`config.mk`:
```
export PLATFORM = asap7
export DESIGN_NAME = eep_loader
export DESIGN_NICKNAME = d
export VERILOG_FILES = /design/src/rtl/eep_loader.sv
export SDC_FILE = /design/constraint.sdc
export NUM_CORES = 1
export LEC_CHECK = 0
export BUFFER_PORTS_ARGS = -buffer_cell BUFx4_ASAP7_75t_R
export CAP_MARGIN = 15
export CORE_MARGIN = 1.5
export CORE_UTILIZATION = 45
export CORNER = BC
export DETAILED_ROUTE_END_ITERATION = 16
export PLACE_DENSITY_LB_ADDON = 0.3
export SYNTH_ARGS = -nofsm -noshare
export SYNTH_HDL_FRONTEND = slang
export SYNTH_SLANG_ARGS = --single-unit
```
`constraint.sdc`:
```
# times in ps, capacitances in fF
create_clock -name clk -period 550 [get_ports clk]
set_input_delay 110 -clock clk [delete_from_list [all_inputs] [get_ports clk]]
set_output_delay 110 -clock clk [all_outputs]
set_load 5 [all_outputs]
```
`src/rtl/eep_loader.sv`:
```
// Boot loader for the eep core: takes a length-prefixed byte stream, writes little-endian
// 16-bit words into code memory from address 0 and releases the core once the checksum matches.
module eep_loader #(
    parameter int INSTR_WIDTH = 16,
    parameter int ADDR_WIDTH  = 16,
    parameter int CODE_DEPTH  = 65536
) (
    input  logic                   clk,
    input  logic                   rst,
    input  logic                   in_valid,
    input  logic [7:0]             in_data,
    output logic                   in_ready,
    output logic                   cm_wen,
    output logic [ADDR_WIDTH-1:0]  cm_addr,
    output logic [INSTR_WIDTH-1:0] cm_din,
    output logic                   cpu_run,
    output logic                   load_err,
    output logic [16:0]            words_loaded,
    output logic [2:0]             dbg_state
);

    // Handshake: a byte is consumed on a rising edge where in_valid && in_ready; in_ready is
    // a registered copy of "state is not terminal" and never looks at in_valid.
    typedef enum logic [2:0] {
        S_HDR_LO = 3'd0,
        S_HDR_HI = 3'd1,
        S_DAT_LO = 3'd2,
        S_DAT_HI = 3'd3,
        S_CHECK  = 3'd4,
        S_RUN    = 3'd5,
        S_ERROR  = 3'd6
    } state_t;

    localparam logic [16:0] DEPTH = 17'(CODE_DEPTH);

    state_t                   state_q;
    logic [15:0]              len_q;
    logic [7:0]               sum_q;
    logic [7:0]               lo_q;
    logic [16:0]              words_q;
    logic                     in_ready_q;
    logic                     cm_wen_q;
    logic [ADDR_WIDTH-1:0]    cm_addr_q;
    logic [INSTR_WIDTH-1:0]   cm_din_q;
    logic                     cpu_run_q;
    logic                     load_err_q;

    logic                     accept;
    logic [15:0]              len_d;
    logic [7:0]               sum_d;
    logic [16:0]              words_d;

    assign accept  = in_valid && in_ready_q;
    assign len_d   = {in_data, len_q[7:0]};
    assign sum_d   = sum_q + in_data;
    assign words_d = words_q + 17'd1;

    always_ff @(posedge clk or posedge rst) begin
        if (rst) begin
            state_q    <= S_HDR_LO;
            len_q      <= '0;
            sum_q      <= '0;
            lo_q       <= '0;
            words_q    <= '0;
            in_ready_q <= 1'b1;
            cm_wen_q   <= 1'b0;
            cm_addr_q  <= '0;
            cm_din_q   <= '0;
            cpu_run_q  <= 1'b0;
            load_err_q <= 1'b0;
        end else begin
            cm_wen_q <= 1'b0;
            if (accept) begin
                unique case (state_q)
                    S_HDR_LO: begin
                        len_q[7:0] <= in_data;
                        sum_q      <= sum_d;
                        state_q    <= S_HDR_HI;
                    end
                    S_HDR_HI: begin
                        len_q <= len_d;
                        sum_q <= sum_d;
                        if ({1'b0, len_d} > DEPTH) begin
                            state_q    <= S_ERROR;
                            in_ready_q <= 1'b0;
                            load_err_q <= 1'b1;
                        end else if (len_d == 16'd0) begin
                            state_q <= S_CHECK;
                        end else begin
                            state_q <= S_DAT_LO;
                        end
                    end
                    S_DAT_LO: begin
                        lo_q    <= in_data;
                        sum_q   <= sum_d;
                        state_q <= S_DAT_HI;
                    end
                    S_DAT_HI: begin
                        // Address is the pre-increment count, so the first word lands at 0.
                        sum_q     <= sum_d;
                        cm_wen_q  <= 1'b1;
                        cm_addr_q <= ADDR_WIDTH'(words_q);
                        cm_din_q  <= INSTR_WIDTH'({in_data, lo_q});
                        words_q   <= words_d;
                        state_q   <= (words_d == {1'b0, len_q}) ? S_CHECK : S_DAT_LO;
                    end
                    S_CHECK: begin
                        in_ready_q <= 1'b0;
                        if (in_data == sum_q) begin
                            state_q   <= S_RUN;
                            cpu_run_q <= 1'b1;
                        end else begin
                            state_q    <= S_ERROR;
                            load_err_q <= 1'b1;
                        end
                    end
                    default: begin
                        state_q <= state_q;
                    end
                endcase
            end
        end
    end

    assign in_ready     = in_ready_q;
    assign cm_wen       = cm_wen_q;
    assign cm_addr      = cm_addr_q;
    assign cm_din       = cm_din_q;
    assign cpu_run      = cpu_run_q;
    assign load_err     = load_err_q;
    assign words_loaded = words_q;
    assign dbg_state    = state_q;

endmodule

```
==> parameters.txt, run 1 <==
Parameter                              Value

Pwr
  Fraction of power spent switching nets ... 0.280
  Total power of the final layout ... 338 uW
  Seq pwr share ... 0.489
  Internal Power ... 243 uW
  Power density relative to cell area ... 4080 nW/um2
  Net switching power ... 94.8 uW
  Maximum vdd drop ... 0.00154 V
  Static Leak ... 51.9 nW
  Combinational Power Share ... 0.067
  Fraction of power consumed by the clock network ... 0.444

STA
  Setup repair after global routing missed its margin ... false
  Setup-failing EPs final ... 0
  Final Hold Vio Count ... 0
  Slew margin rel. ... 0.475
  Worst Max-Slew Pin Slew ... 168 ps
  Fin Setup TNS ... 0 ps
  Hold Worst Slack ... 37.3 ps
  Final period utilization ... 0.580
  Max Transition Viols Final ... 0
  Clk_skew ... 3.10 ps
  Fin crit period ... 319 ps
  Highest clock rate ... 3130 MHz

Worst setup path
  Crit. Startpoint ... in_data[0]
  Type of destination of the critical path ... flip-flop
  Crit path launch type ... input port
  R2R Path Start ... dbg_state[2]$_DFFE_PP0P_
  Required time at the worst-slack endpoint ... 584 ps
  Signal arrival time at the worst endpoint ... 353 ps
  Type of the worst setup path ... input port to flip-flop
  Maximum fanout count along the critical path ... 8

Global route
  Busiest layer in global routing ... M2
  GR Layer Usage M4 ... 0.0209
  Vias in the first global route ... 4159
  M3 track demand over resource ... 0.128
  Total global routing track utilization ... 0.0690
  Aggregate global routing overflow ... 0
  Pin count of the biggest net entering global routing ... 51
  First-pass GRT wire length ... 2150 um
  M2 track demand over resource in global routing ... 0.169

Clocking
  CTS tree ... built
  Number of hold-repair buffers added at the cts stage ... 0
  Latest clock arrival within the worst-skew pair ... 48 ps
  Clk sink count ... 88
  Number of instances resized during post-cts repair ... 0
  CTS H-Tree Depth ... 3
  Clock transition at the registers of the reported paths ... 18 ps
  Number of setup buffers added after CTS ... 0
  Clock root cell ... BUFx4_ASAP7_75t_R
  Num CTS Buffers ... 9
  CTS Buffer Depth ... 2

Synth
  Top post-synthesis cells by area ... DFFASRHQNx1_ASAP7_75t_R, OA21x2_ASAP7_75t_R, NAND2x1_ASAP7_75t_R
  Share of flip-flops with an asynchronous set or reset after synthesis ... 1.00
  Sequential-to-total area share from yosys stat ... 0.480
  Area share of the largest cell type after synthesis ... 0.480
  Most frequent cell after synthesis ... DFFASRHQNx1_ASAP7_75t_R
  Syn Std Cell Area ... 69.5 um2
  Syn Area/Cell ... 0.146 um2
  Count of cell types in the netlist ... 35
  Gate count of the mapped netlist ... 477
  Dominant synthesized flop cell ... DFFASRHQNx1_ASAP7_75t_R
  Synth top cells by count ... DFFASRHQNx1_ASAP7_75t_R, INVx1_ASAP7_75t_R, OA21x2_ASAP7_75t_R
  Cell type with the largest total area after synthesis ... DFFASRHQNx1_ASAP7_75t_R
  Synthesis Warnings ... 1
  Yosys reg bits ... 88

Drt
  Total length of routed M4 wires ... 122 um
  Post-DR vias/cell ... 6.32
  Mean routed wirelength per cell ... 1.82 um
  1st-pass router iterations ... 3
  Routed length on M2 ... 536 um
  Wire length on M3 ... 616 um
  Total via count in the routed design ... 4518
  Total wire length ... 1300 um
  Iteration-0 DRC Markers ... 111
  Residual antenna-violating net count after detailed routing ... 0
  Remaining design rule violation count ... 0

Final layout
  Fraction of final layout cells with drive strength greater than 1 ... 0.357
  Area grow syn2layout ... 19.3%
  Post-layout utilization of the core ... 0.552
  Antenna Cells ... 0
  Final standard cell area without fillers ... 82.9 um2
  Number of nets in the layout ... 637

Floorplan
  Starting density of the core ... 0.463
  Die boundary height ... 15.4 um
  Total core area ... 150 um2
  Die Footprint ... 238 um2
  Number of I/O pins ... 67
  Core Rows ... 45
  Horizontal die dimension ... 15.4 um

Place
  Number of port buffers ... 66
  DP Wirelength ... 959 um
  Dpl cell area ... 81.2 um2
  Routability Congestion ... 0.515

Run status
  Result of the run ... finished clean

Min path
  Path category of the worst min-delay check ... flip-flop to flip-flop
  Beginning of the worst hold path ... cpu_run$_DFFE_PP0P_

Run
  Max-cap viol count ... 0
-- state kept, by name (all words and copies together) (netlist names) --
register	cells
cm_wen	1
sum_q	8
load_err	1
dbg_state	3
cpu_run	1
words_loaded	17
len_q	16
in_ready	1
lo_q	8
cm_addr	16
cm_din	16
-- power by group through the flow --
stage / clock (mW) / sequential [mW] / combinational, mW
6_report: 0.150 / 0.165 / 0.0228
5_1_grt: 0.160 / 0.165 / 0.0245
4_1_cts: 0.152 / 0.165 / 0.0228
3_5_place_dp: 0 / 0.170 / 0.0228
3_3_place_gp: 0 / 0.170 / 0.0226
2_1_floorplan: 0 / 0.171 / 0.0162
-- metrics by stage --
stage / setup WS (ps) / cells
2_1_floorplan: 208 / 564
3_3_place_gp: 184 / 700
3_5_place_dp: 182 / 700
4_1_cts: 232 / 715
5_1_grt: 227 / 715
6_report: 231 / 715
-- placed cells by master (no fill, tap or decap), types with 2 or more instances in the layout --
cell type,n
OAI21x1_ASAP7_75t_R,4
AND2x2_ASAP7_75t_R,11
OR5x1_ASAP7_75t_R,3
MAJx2_ASAP7_75t_R,2
OR3x1_ASAP7_75t_R,22
NOR2x1_ASAP7_75t_R,11
OA211x2_ASAP7_75t_R,2
BUFx3_ASAP7_75t_R,5
TIEHIx1_ASAP7_75t_R,88
AND3x1_ASAP7_75t_R,12
OA21x2_ASAP7_75t_R,65
XNOR2x2_ASAP7_75t_R,27
NAND2x1_ASAP7_75t_R,57
AND4x1_ASAP7_75t_R,2
INVx3_ASAP7_75t_R,2
BUFx8_ASAP7_75t_R,2
OR4x1_ASAP7_75t_R,5
DFFASRHQNx1_ASAP7_75t_R,88
OR2x2_ASAP7_75t_R,7
INVx1_ASAP7_75t_R,78
FAx1_ASAP7_75t_R,5
NAND3x1_ASAP7_75t_R,2
AO21x1_ASAP7_75t_R,17
BUFx4_ASAP7_75t_R,75
AND5x1_ASAP7_75t_R,2
XOR2x2_ASAP7_75t_R,17
AOI21x1_ASAP7_75t_R,3
-- layer usage --
| layer | share of wire | up-vias |
|---|---|---|
| M7 | 0 | - |
| M6 | 0 | 0 |
| M5 | 0.021 | 0 |
| M4 | 0.094 | 39 |
| M3 | 0.47 | 244 |
| M2 | 0.41 | 2539 |
| M1 | - | 1696 |
-- cell families after synthesis --
family,after synthesis,share of synthesized area
simple gates,137,0.180
buf+inv,104,0.0778
compound gates,96,0.142
flops,88,0.480
xor+xnor,44,0.102
fa+ha+maj,7,0.0185
other cells,1,0.000629
-- cell type report --
cell class              count  area, um2
fillers                   825       67.4
flip-flops and latches     88       33.4
multi-input cells         284       30.7
repair buffers             71       7.17
tie cells                  88       3.85
inverters                  79       3.47
well taps                  90       2.62
clock buffers              13       1.57
clock inverters             2      0.146
-- critical path, stage by stage --
cell and delay, ps:
BUFx4_ASAP7_75t_R 21, AND2x2_ASAP7_75t_R 19, MAJx2_ASAP7_75t_R 20, MAJx2_ASAP7_75t_R 21, FAx1_ASAP7_75t_R 15, INVx1_ASAP7_75t_R 12
FAx1_ASAP7_75t_R 17, INVx1_ASAP7_75t_R 12, FAx1_ASAP7_75t_R 22, FAx1_ASAP7_75t_R 21, XOR2x2_ASAP7_75t_R 28, AND2x2_ASAP7_75t_R 15
XNOR2x2_ASAP7_75t_R 20
-- worst paths after layout --
check,to,slack (ps),cells after the start
setup / recovery,sum_q[7]$_DFFE_PP0P_,231,13
hold / removal,cpu_run$_DFFE_PP0P_,37,1
setup reg to reg,cm_din[3]$_DFFE_PP0P_,250,6
hold reg to reg,cpu_run$_DFFE_PP0P_,37,1
max in group asynchronous,cm_din[11]$_DFFE_PP0P_,348,3
min in group asynchronous,cm_din[0]$_DFFE_PP0P_,103,2
Power figures use the tool's default switching activity.
==> run 2: changes to the inputs <==
==> constraint.sdc (replaced) <==
# times in ps, capacitances in fF
create_clock -name clk -period 310 [get_ports clk]
set_input_delay 62 -clock clk [delete_from_list [all_inputs] [get_ports clk]]
set_output_delay 62 -clock clk [all_outputs]
set_load 5 [all_outputs]
==> run 2 against run 1 <==
Clock power grew 99%. Combinational power is 86% higher. Design area is 1.8% higher. Largest cell class unchanged. Power increased by 87%. Largest power group is now clock. Count of clock-buffer cells in the layout is 1 higher. Critical path depth is the same. Highest routed layer unchanged.
==> parameters.txt, run 2 (synthesis results as in run 1) <==
Parameter                              Value

Run status
  Result of the run ... finished clean (unchanged)

Worst setup path
  Destination of the worst register-to-register timing path ... sum_q[7]$_DFFE_PP0P_ (was cm_din[3]$_DFFE_PP0P_)
  R2R Path Start ... sum_q[0]$_DFFE_PP0P_ (was dbg_state[2]$_DFFE_PP0P_)
  Signal arrival time at the worst endpoint ... 328 ps (was 353 ps)
  Crit path launch type ... flip-flop (was input port)
  Required time at the worst-slack endpoint ... 344 ps (was 584 ps)
  Cells on worst reg2reg path ... 13 (was 6)
  Type of destination of the critical path ... flip-flop (unchanged)
  Maximum fanout count along the critical path ... 3 (was 8)
  Reg2Reg Setup Slack ... 16 ps (was 250 ps)
  Type of the worst setup path ... flip-flop to flip-flop (was input port to flip-flop)

Global route
  Total global routing track utilization ... 0.0703 (was 0.0690)
  Aggregate global routing overflow ... 0 (unchanged)
  First-pass GRT wire length ... 2190 um (was 2150 um)
  Vias in the first global route ... 4292 (was 4159)
  Pin count of the biggest net entering global routing ... 42 (was 51)

Clocking
  Number of instances resized during post-cts repair ... 0 (unchanged)
  Num CTS Buffers ... 9 (unchanged)
  CTS H-Tree Depth ... 3 (unchanged)
  CTS tree ... built (unchanged)
  Latest clock arrival within the worst-skew pair ... 48 ps (about the same)
  Number of setup buffers added after CTS ... 0 (unchanged)
  CTS Buffer Depth ... 2 (unchanged)
  Clock root cell ... BUFx4_ASAP7_75t_R (unchanged)
  Number of hold-repair buffers added at the cts stage ... 0 (unchanged)
  Clock transition at the registers of the reported paths ... 21 ps (was 18 ps)
  Clk sink count ... 88 (unchanged)

Pwr
  Maximum vdd drop ... 0.00259 V (was 0.00154 V)
  Fraction of power consumed by the clock network ... 0.470 (was 0.444)
  Seq pwr share ... 0.463 (was 0.489)
  Internal Power ... 460 uW (was 243 uW)
  Fraction of power spent switching nets ... 0.274 (was 0.280)
  Net switching power ... 173 uW (was 94.8 uW)
  Combinational Power Share ... 0.067 (about the same)
  Power density relative to cell area ... 7500 nW/um2 (was 4080 nW/um2)
  Static Leak ... 53.8 nW (was 51.9 nW)

STA
  Fin crit period ... 294 ps
  Final Hold Vio Count ... 0 (unchanged)
  Slew margin rel. ... 0.651 (was 0.475)
  Final period utilization ... 0.948
  Hold Worst Slack ... 34.7 ps (was 37.3 ps)
  Fin Setup TNS ... 0 ps (unchanged)
  Setup repair after global routing missed its margin ... false (unchanged)
  Setup-failing EPs final ... 0 (unchanged)
  Highest clock rate ... 3400 MHz
  Clk_skew ... 3.28 ps (was 3.10 ps)
  Worst Max-Slew Pin Slew ... 112 ps (was 168 ps)
  Max Transition Viols Final ... 0 (unchanged)

Drt
  Total via count in the routed design ... 4671 (was 4518)
  1st-pass router iterations ... 2 (was 3)
  Residual antenna-violating net count after detailed routing ... 0 (unchanged)
  Post-DR vias/cell ... 6.41 (was 6.32)
  Mean routed wirelength per cell ... 1.85 um (was 1.82 um)
  Remaining design rule violation count ... 0 (unchanged)
  Iteration-0 DRC Markers ... 124 (was 111)
  Total wire length ... 1350 um (was 1300 um)

Final layout
  Filler cell count in the final layout ... 829 (was 825)
  Number of nets in the layout ... 651 (was 637)
  Max reg flops ... 17 (unchanged)
  Post-layout utilization of the core ... 0.562 (was 0.552)
  Antenna Cells ... 0 (unchanged)
  Most frequent cells in the layout ... DFFASRHQNx1_ASAP7_75t_R, TIEHIx1_ASAP7_75t_R, INVx1_ASAP7_75t_R, BUFx4_ASAP7_75t_R, OA21x2_ASAP7_75t_R (unchanged)
  Fraction of final layout cells with drive strength greater than 1 ... 0.371 (was 0.357)
  Final standard cell area without fillers ... 84.4 um2 (was 82.9 um2)
  Area grow syn2layout ... 21.4% (was 19.3%)

Place
  DP Wirelength ... 991 um (was 959 um)
  Dpl cell area ... 82.4 um2 (was 81.2 um2)
  Routability Congestion ... 0.548 (was 0.515)
  Number of port buffers ... 66 (unchanged)

Floorplan
  Core Rows ... 45 (unchanged)
  Die boundary height ... 15.4 um (unchanged)
  Die Footprint ... 238 um2 (unchanged)
  Number of I/O pins ... 67 (unchanged)
  Starting density of the core ... 0.463 (unchanged)
  Total core area ... 150 um2 (unchanged)
  Horizontal die dimension ... 15.4 um (unchanged)

Min path
  Path category of the worst min-delay check ... input port to asynchronous set/reset pin (was flip-flop to flip-flop)

Run
  Max-cap viol count ... 0 (unchanged)
[run 2: how the worst max path moves through the flow]
stage                                    start              endpoint  slack, ps  depth (start not counted)
after floorplan                     in_data[1]  sum_q[7]$_DFFE_PP0P_         16                         12
after global placement              in_data[0]  sum_q[7]$_DFFE_PP0P_       -0.9                         13
after detailed placement            in_data[0]  sum_q[7]$_DFFE_PP0P_         -4                         13
after CTS                 sum_q[0]$_DFFE_PP0P_  sum_q[7]$_DFFE_PP0P_         16                         13
after global routing      sum_q[0]$_DFFE_PP0P_  sum_q[7]$_DFFE_PP0P_          6                         13
final                     sum_q[0]$_DFFE_PP0P_  sum_q[7]$_DFFE_PP0P_         16                         13
[run 2: metal layers]
layer / vias to the layer above / wire length (um) / GRT usage
M2: 2661 / 551 / 0.169
M1: 1723 / - / -
M5: 0 / 25 / 0.0190
M6: 0 / 0 / 0
M7: - / 0 / 0
M3: 251 / 647 / 0.133
M4: 36 / 122 / 0.0229
[run 2: worst max-delay path, cell delays in order (launching register included)]
cell	delay (ps)
DFFASRHQNx1_ASAP7_75t_R	52
INVx1_ASAP7_75t_R	8
AND2x2_ASAP7_75t_R	16
MAJx2_ASAP7_75t_R	20
MAJx2_ASAP7_75t_R	21
FAx1_ASAP7_75t_R	15
INVx1_ASAP7_75t_R	12
FAx1_ASAP7_75t_R	16
INVx1_ASAP7_75t_R	12
FAx1_ASAP7_75t_R	22
FAx1_ASAP7_75t_R	21
XOR2x2_ASAP7_75t_R	28
AND2x2_ASAP7_75t_R	14
XNOR2x2_ASAP7_75t_R	20
[run 2: per-stage QoR]
step                      instances  power [mW]  worst slack (ps)
final                           729       0.633              16.1
after global routing            729       0.648              5.64
after global placement          714       0.344            -0.878
after detailed placement        714       0.344             -3.84
after floorplan                 564       0.333              16.3
after CTS                       729       0.635              15.8
[run 2: cell type report]
class	count	area [um2]	share of cell area
Sequential cell	88	33.4	0.395
Clock buffer	14	1.87	0.0221
Tap cell	90	2.62	0.0311
Clock inverter	1	0.0729	0.000864
Inverter	79	3.47	0.0411
Timing Repair Buffer	85	8.46	0.100
Multi-Input combinational cell	284	30.7	0.364
Tie cell	88	3.85	0.0456
[run 2: power groups by stage]
stage / logic, mW / registers, mW / clock network [mW]
floorplan: 0.0287 / 0.304 / 0
global placement: 0.0416 / 0.302 / 0
detailed placement: 0.0420 / 0.302 / 0
CTS: 0.0420 / 0.293 / 0.300
global route: 0.0450 / 0.293 / 0.311
finish: 0.0423 / 0.293 / 0.298
==> run 3: changes to the inputs <==
--- a/config.mk
+++ b/config.mk
@@ -11,7 +11,8 @@
 export CORE_UTILIZATION = 45
 export CORNER = BC
 export DETAILED_ROUTE_END_ITERATION = 16
-export PLACE_DENSITY_LB_ADDON = 0.3
+export GPL_TIMING_DRIVEN = 1
+export PLACE_DENSITY = 0.78
 export SYNTH_ARGS = -nofsm -noshare
 export SYNTH_HDL_FRONTEND = slang
 export SYNTH_SLANG_ARGS = --single-unit
==> run 3 against run 2 <==
Sequential share of layout area shrank 0.055 points. Count of clock-buffer cells in the layout up 1. Critical endpoint unchanged. Critical path type unchanged. Final cell count grew 0.27%. Register-to-register slack gained 3 ps. Critical path depth stayed put. Die area unchanged. Via count is essentially flat. Wire length is 0.82% higher.
==> parameters.txt, run 3 (synthesis results as in run 1) <==
Parameter                              Value

Final layout
  Final instance count without filler cells ... 731 (was 729)
  Final standard cell area without fillers ... 84.5 um2 (was 84.4 um2)
  Filler cell count in the final layout ... 766 (was 829)
  Max reg flops ... 17 (unchanged)
  Number of nets in the layout ... 652 (was 651)
  Fraction of final layout cells with drive strength greater than 1 ... 0.373 (was 0.371)
  Area grow syn2layout ... 21.6% (was 21.4%)
  Post-layout utilization of the core ... 0.562 (about the same)
  Antenna Cells ... 0 (unchanged)
  Most frequent cells in the layout ... DFFASRHQNx1_ASAP7_75t_R, TIEHIx1_ASAP7_75t_R, INVx1_ASAP7_75t_R, BUFx4_ASAP7_75t_R, OA21x2_ASAP7_75t_R (unchanged)

Pwr
  Fraction of power consumed by the clock network ... 0.460 (was 0.470)
  Combinational Power Share ... 0.069 (was 0.067)
  Power density relative to cell area ... 7360 nW/um2 (was 7500 nW/um2)
  Maximum vdd drop ... 0.00236 V (was 0.00259 V)
  Fraction of power spent switching nets ... 0.276 (was 0.274)
  Static Leak ... 53.8 nW (about the same)
  Net switching power ... 171 uW (was 173 uW)
  Internal Power ... 450 uW (was 460 uW)
  Total power of the final layout ... 622 uW (was 633 uW)
  Seq pwr share ... 0.471 (was 0.463)

STA
  Clk_skew ... 3.21 ps (was 3.28 ps)
  Fin crit period ... 291 ps (was 294 ps)
  Max Transition Viols Final ... 0 (unchanged)
  Hold Worst Slack ... 36.1 ps (was 34.7 ps)
  Worst Max-Slew Pin Slew ... 126 ps (was 112 ps)
  Setup repair after global routing missed its margin ... false (unchanged)
  Final period utilization ... 0.940 (was 0.948)
  Setup-failing EPs final ... 0 (unchanged)
  Highest clock rate ... 3430 MHz (was 3400 MHz)
  Final Hold Vio Count ... 0 (unchanged)
  Worst Setup Slack, final ... 18.7 ps (was 16.1 ps)
  Slew margin rel. ... 0.606 (was 0.651)
  Fin Setup TNS ... 0 ps (unchanged)

Clocking
  CTS Buffer Depth ... 2 (unchanged)
  Clk sink count ... 88 (unchanged)
  CTS tree ... built (unchanged)
  Number of hold-repair buffers added at the cts stage ... 0 (unchanged)
  CTS H-Tree Depth ... 3 (unchanged)
  Number of instances resized during post-cts repair ... 0 (unchanged)
  Num CTS Buffers ... 9 (unchanged)
  Clock transition at the registers of the reported paths ... 21 ps (about the same)
  Clock root cell ... BUFx4_ASAP7_75t_R (unchanged)
  Latest clock arrival within the worst-skew pair ... 49 ps (was 48 ps)
  Number of setup buffers added after CTS ... 0 (unchanged)

Run
  Max-cap viol count ... 0 (unchanged)

Drt
  Total via count in the routed design ... 4673 (was 4671)
  Remaining design rule violation count ... 0 (unchanged)
  Residual antenna-violating net count after detailed routing ... 0 (unchanged)
  1st-pass router iterations ... 4 (was 2)
  Iteration-0 DRC Markers ... 88 (was 124)
  Total wire length ... 1360 um (was 1350 um)
  Mean routed wirelength per cell ... 1.86 um (was 1.85 um)
  Post-DR vias/cell ... 6.39 (was 6.41)

Global route
  GR Layer Usage M4 ... 0.0235 (was 0.0229)
  M3 track demand over resource ... 0.140 (was 0.133)
  Aggregate global routing overflow ... 0 (unchanged)
  First-pass GRT wire length ... 2220 um (was 2190 um)
  M2 track demand over resource in global routing ... 0.165 (was 0.169)
  Vias in the first global route ... 4439 (was 4292)
  Busiest layer in global routing ... M2 (unchanged)
  Total global routing track utilization ... 0.0721 (was 0.0703)
  Pin count of the biggest net entering global routing ... 42 (unchanged)

Worst setup path
  Crit. Startpoint ... sum_q[0]$_DFFE_PP0P_ (unchanged)
  R2R Path Start ... sum_q[0]$_DFFE_PP0P_ (unchanged)
  Critical path's most frequent cell ... FAx1_ASAP7_75t_R (unchanged)
  Required time at the worst-slack endpoint ... 348 ps (was 344 ps)
  Crit path largest cell delay ... 52 ps (about the same)
  Slowest cell on crit path ... DFFASRHQNx1_ASAP7_75t_R (unchanged)
  Buffer and inverter count on the worst path ... 3 (unchanged)
  Cell breakdown of the critical path ... INVx1 -> AND2x2 -> MAJx2 -> MAJx2 -> FAx1 -> INVx1 -> FAx1 -> INVx1 -> FAx1 -> FAx1 -> XOR2x2 -> AND2x2 -> XNOR2x2 (unchanged)
  Signal arrival time at the worst endpoint ... 329 ps (was 328 ps)
  Type of the worst setup path ... flip-flop to flip-flop (unchanged)
  Kind of cell adding the most delay to the critical path ... adder cells (unchanged)
  Reg2Reg Setup Slack ... 19 ps (was 16 ps)
  Type of destination of the critical path ... flip-flop (unchanged)
  Crit path launch type ... flip-flop (unchanged)
  Maximum fanout count along the critical path ... 3 (unchanged)

Floorplan
  Starting density of the core ... 0.463 (unchanged)
  Horizontal die dimension ... 15.4 um (unchanged)
  Die Footprint ... 238 um2 (unchanged)
  Total core area ... 150 um2 (unchanged)
  Die boundary height ... 15.4 um (unchanged)
  Core Rows ... 45 (unchanged)
  Number of I/O pins ... 67 (unchanged)

Place
  Number of port buffers ... 66 (unchanged)
  DP Wirelength ... 1020 um (was 991 um)
  DP Cell Count ... 715 (was 714)
  Pre-CTS WS ... -4.23 ps (was -3.84 ps)
  Routability Congestion ... 0.541 (was 0.548)
  Dpl cell area ... 82.6 um2 (was 82.4 um2)

Min path
  Beginning of the worst hold path ... in_data[6]
  Path category of the worst min-delay check ... input port to flip-flop (was input port to asynchronous set/reset pin)

Run status
  Result of the run ... finished clean (unchanged)
run 3: cell count changes in the layout (fill, tap and decap cells not counted), sizes merged:
| cell | delta |
|---|---|
| BUF | +2 |
run 3: layout make-up:
cell class	instances	area, um2	share of cell area
flip-flops and latches	88	33.4	0.395
multi-input cells	284	30.7	0.363
repair buffers	86	8.60	0.102
tie cells	88	3.85	0.0455
inverters	79	3.47	0.0411
well taps	90	2.62	0.0311
clock buffers	15	1.82	0.0216
clock inverters	1	0.0875	0.00104
run 3: worst paths after layout:
check	endpoint	cells past startpoint
min	cm_din[14]$_DFFE_PP0P_	2
max	sum_q[7]$_DFFE_PP0P_	13
max in group asynchronous	cm_din[13]$_DFFE_PP0P_	3
min in group asynchronous	cm_wen$_DFF_PP0_	2
min reg2reg	cpu_run$_DFFE_PP0P_	1
max reg2reg	sum_q[7]$_DFFE_PP0P_	13
run 3: power groups by stage:
stage               Sequential (mW)  Clock (mW)  Combinational (mW)
global route                  0.293       0.303              0.0457
finish                        0.293       0.286              0.0428
floorplan                     0.304           0              0.0287
CTS                           0.293       0.289              0.0425
global placement              0.302           0              0.0419
detailed placement            0.302           0              0.0425
run 3: per-layer routing:
metal | vias up | wire length [um]
M5 | 0 | 41
M2 | 2618 | 513
M4 | 43 | 143
M3 | 286 | 658
M6 | 0 | 0
M1 | 1726 | -
M7 | - | 0
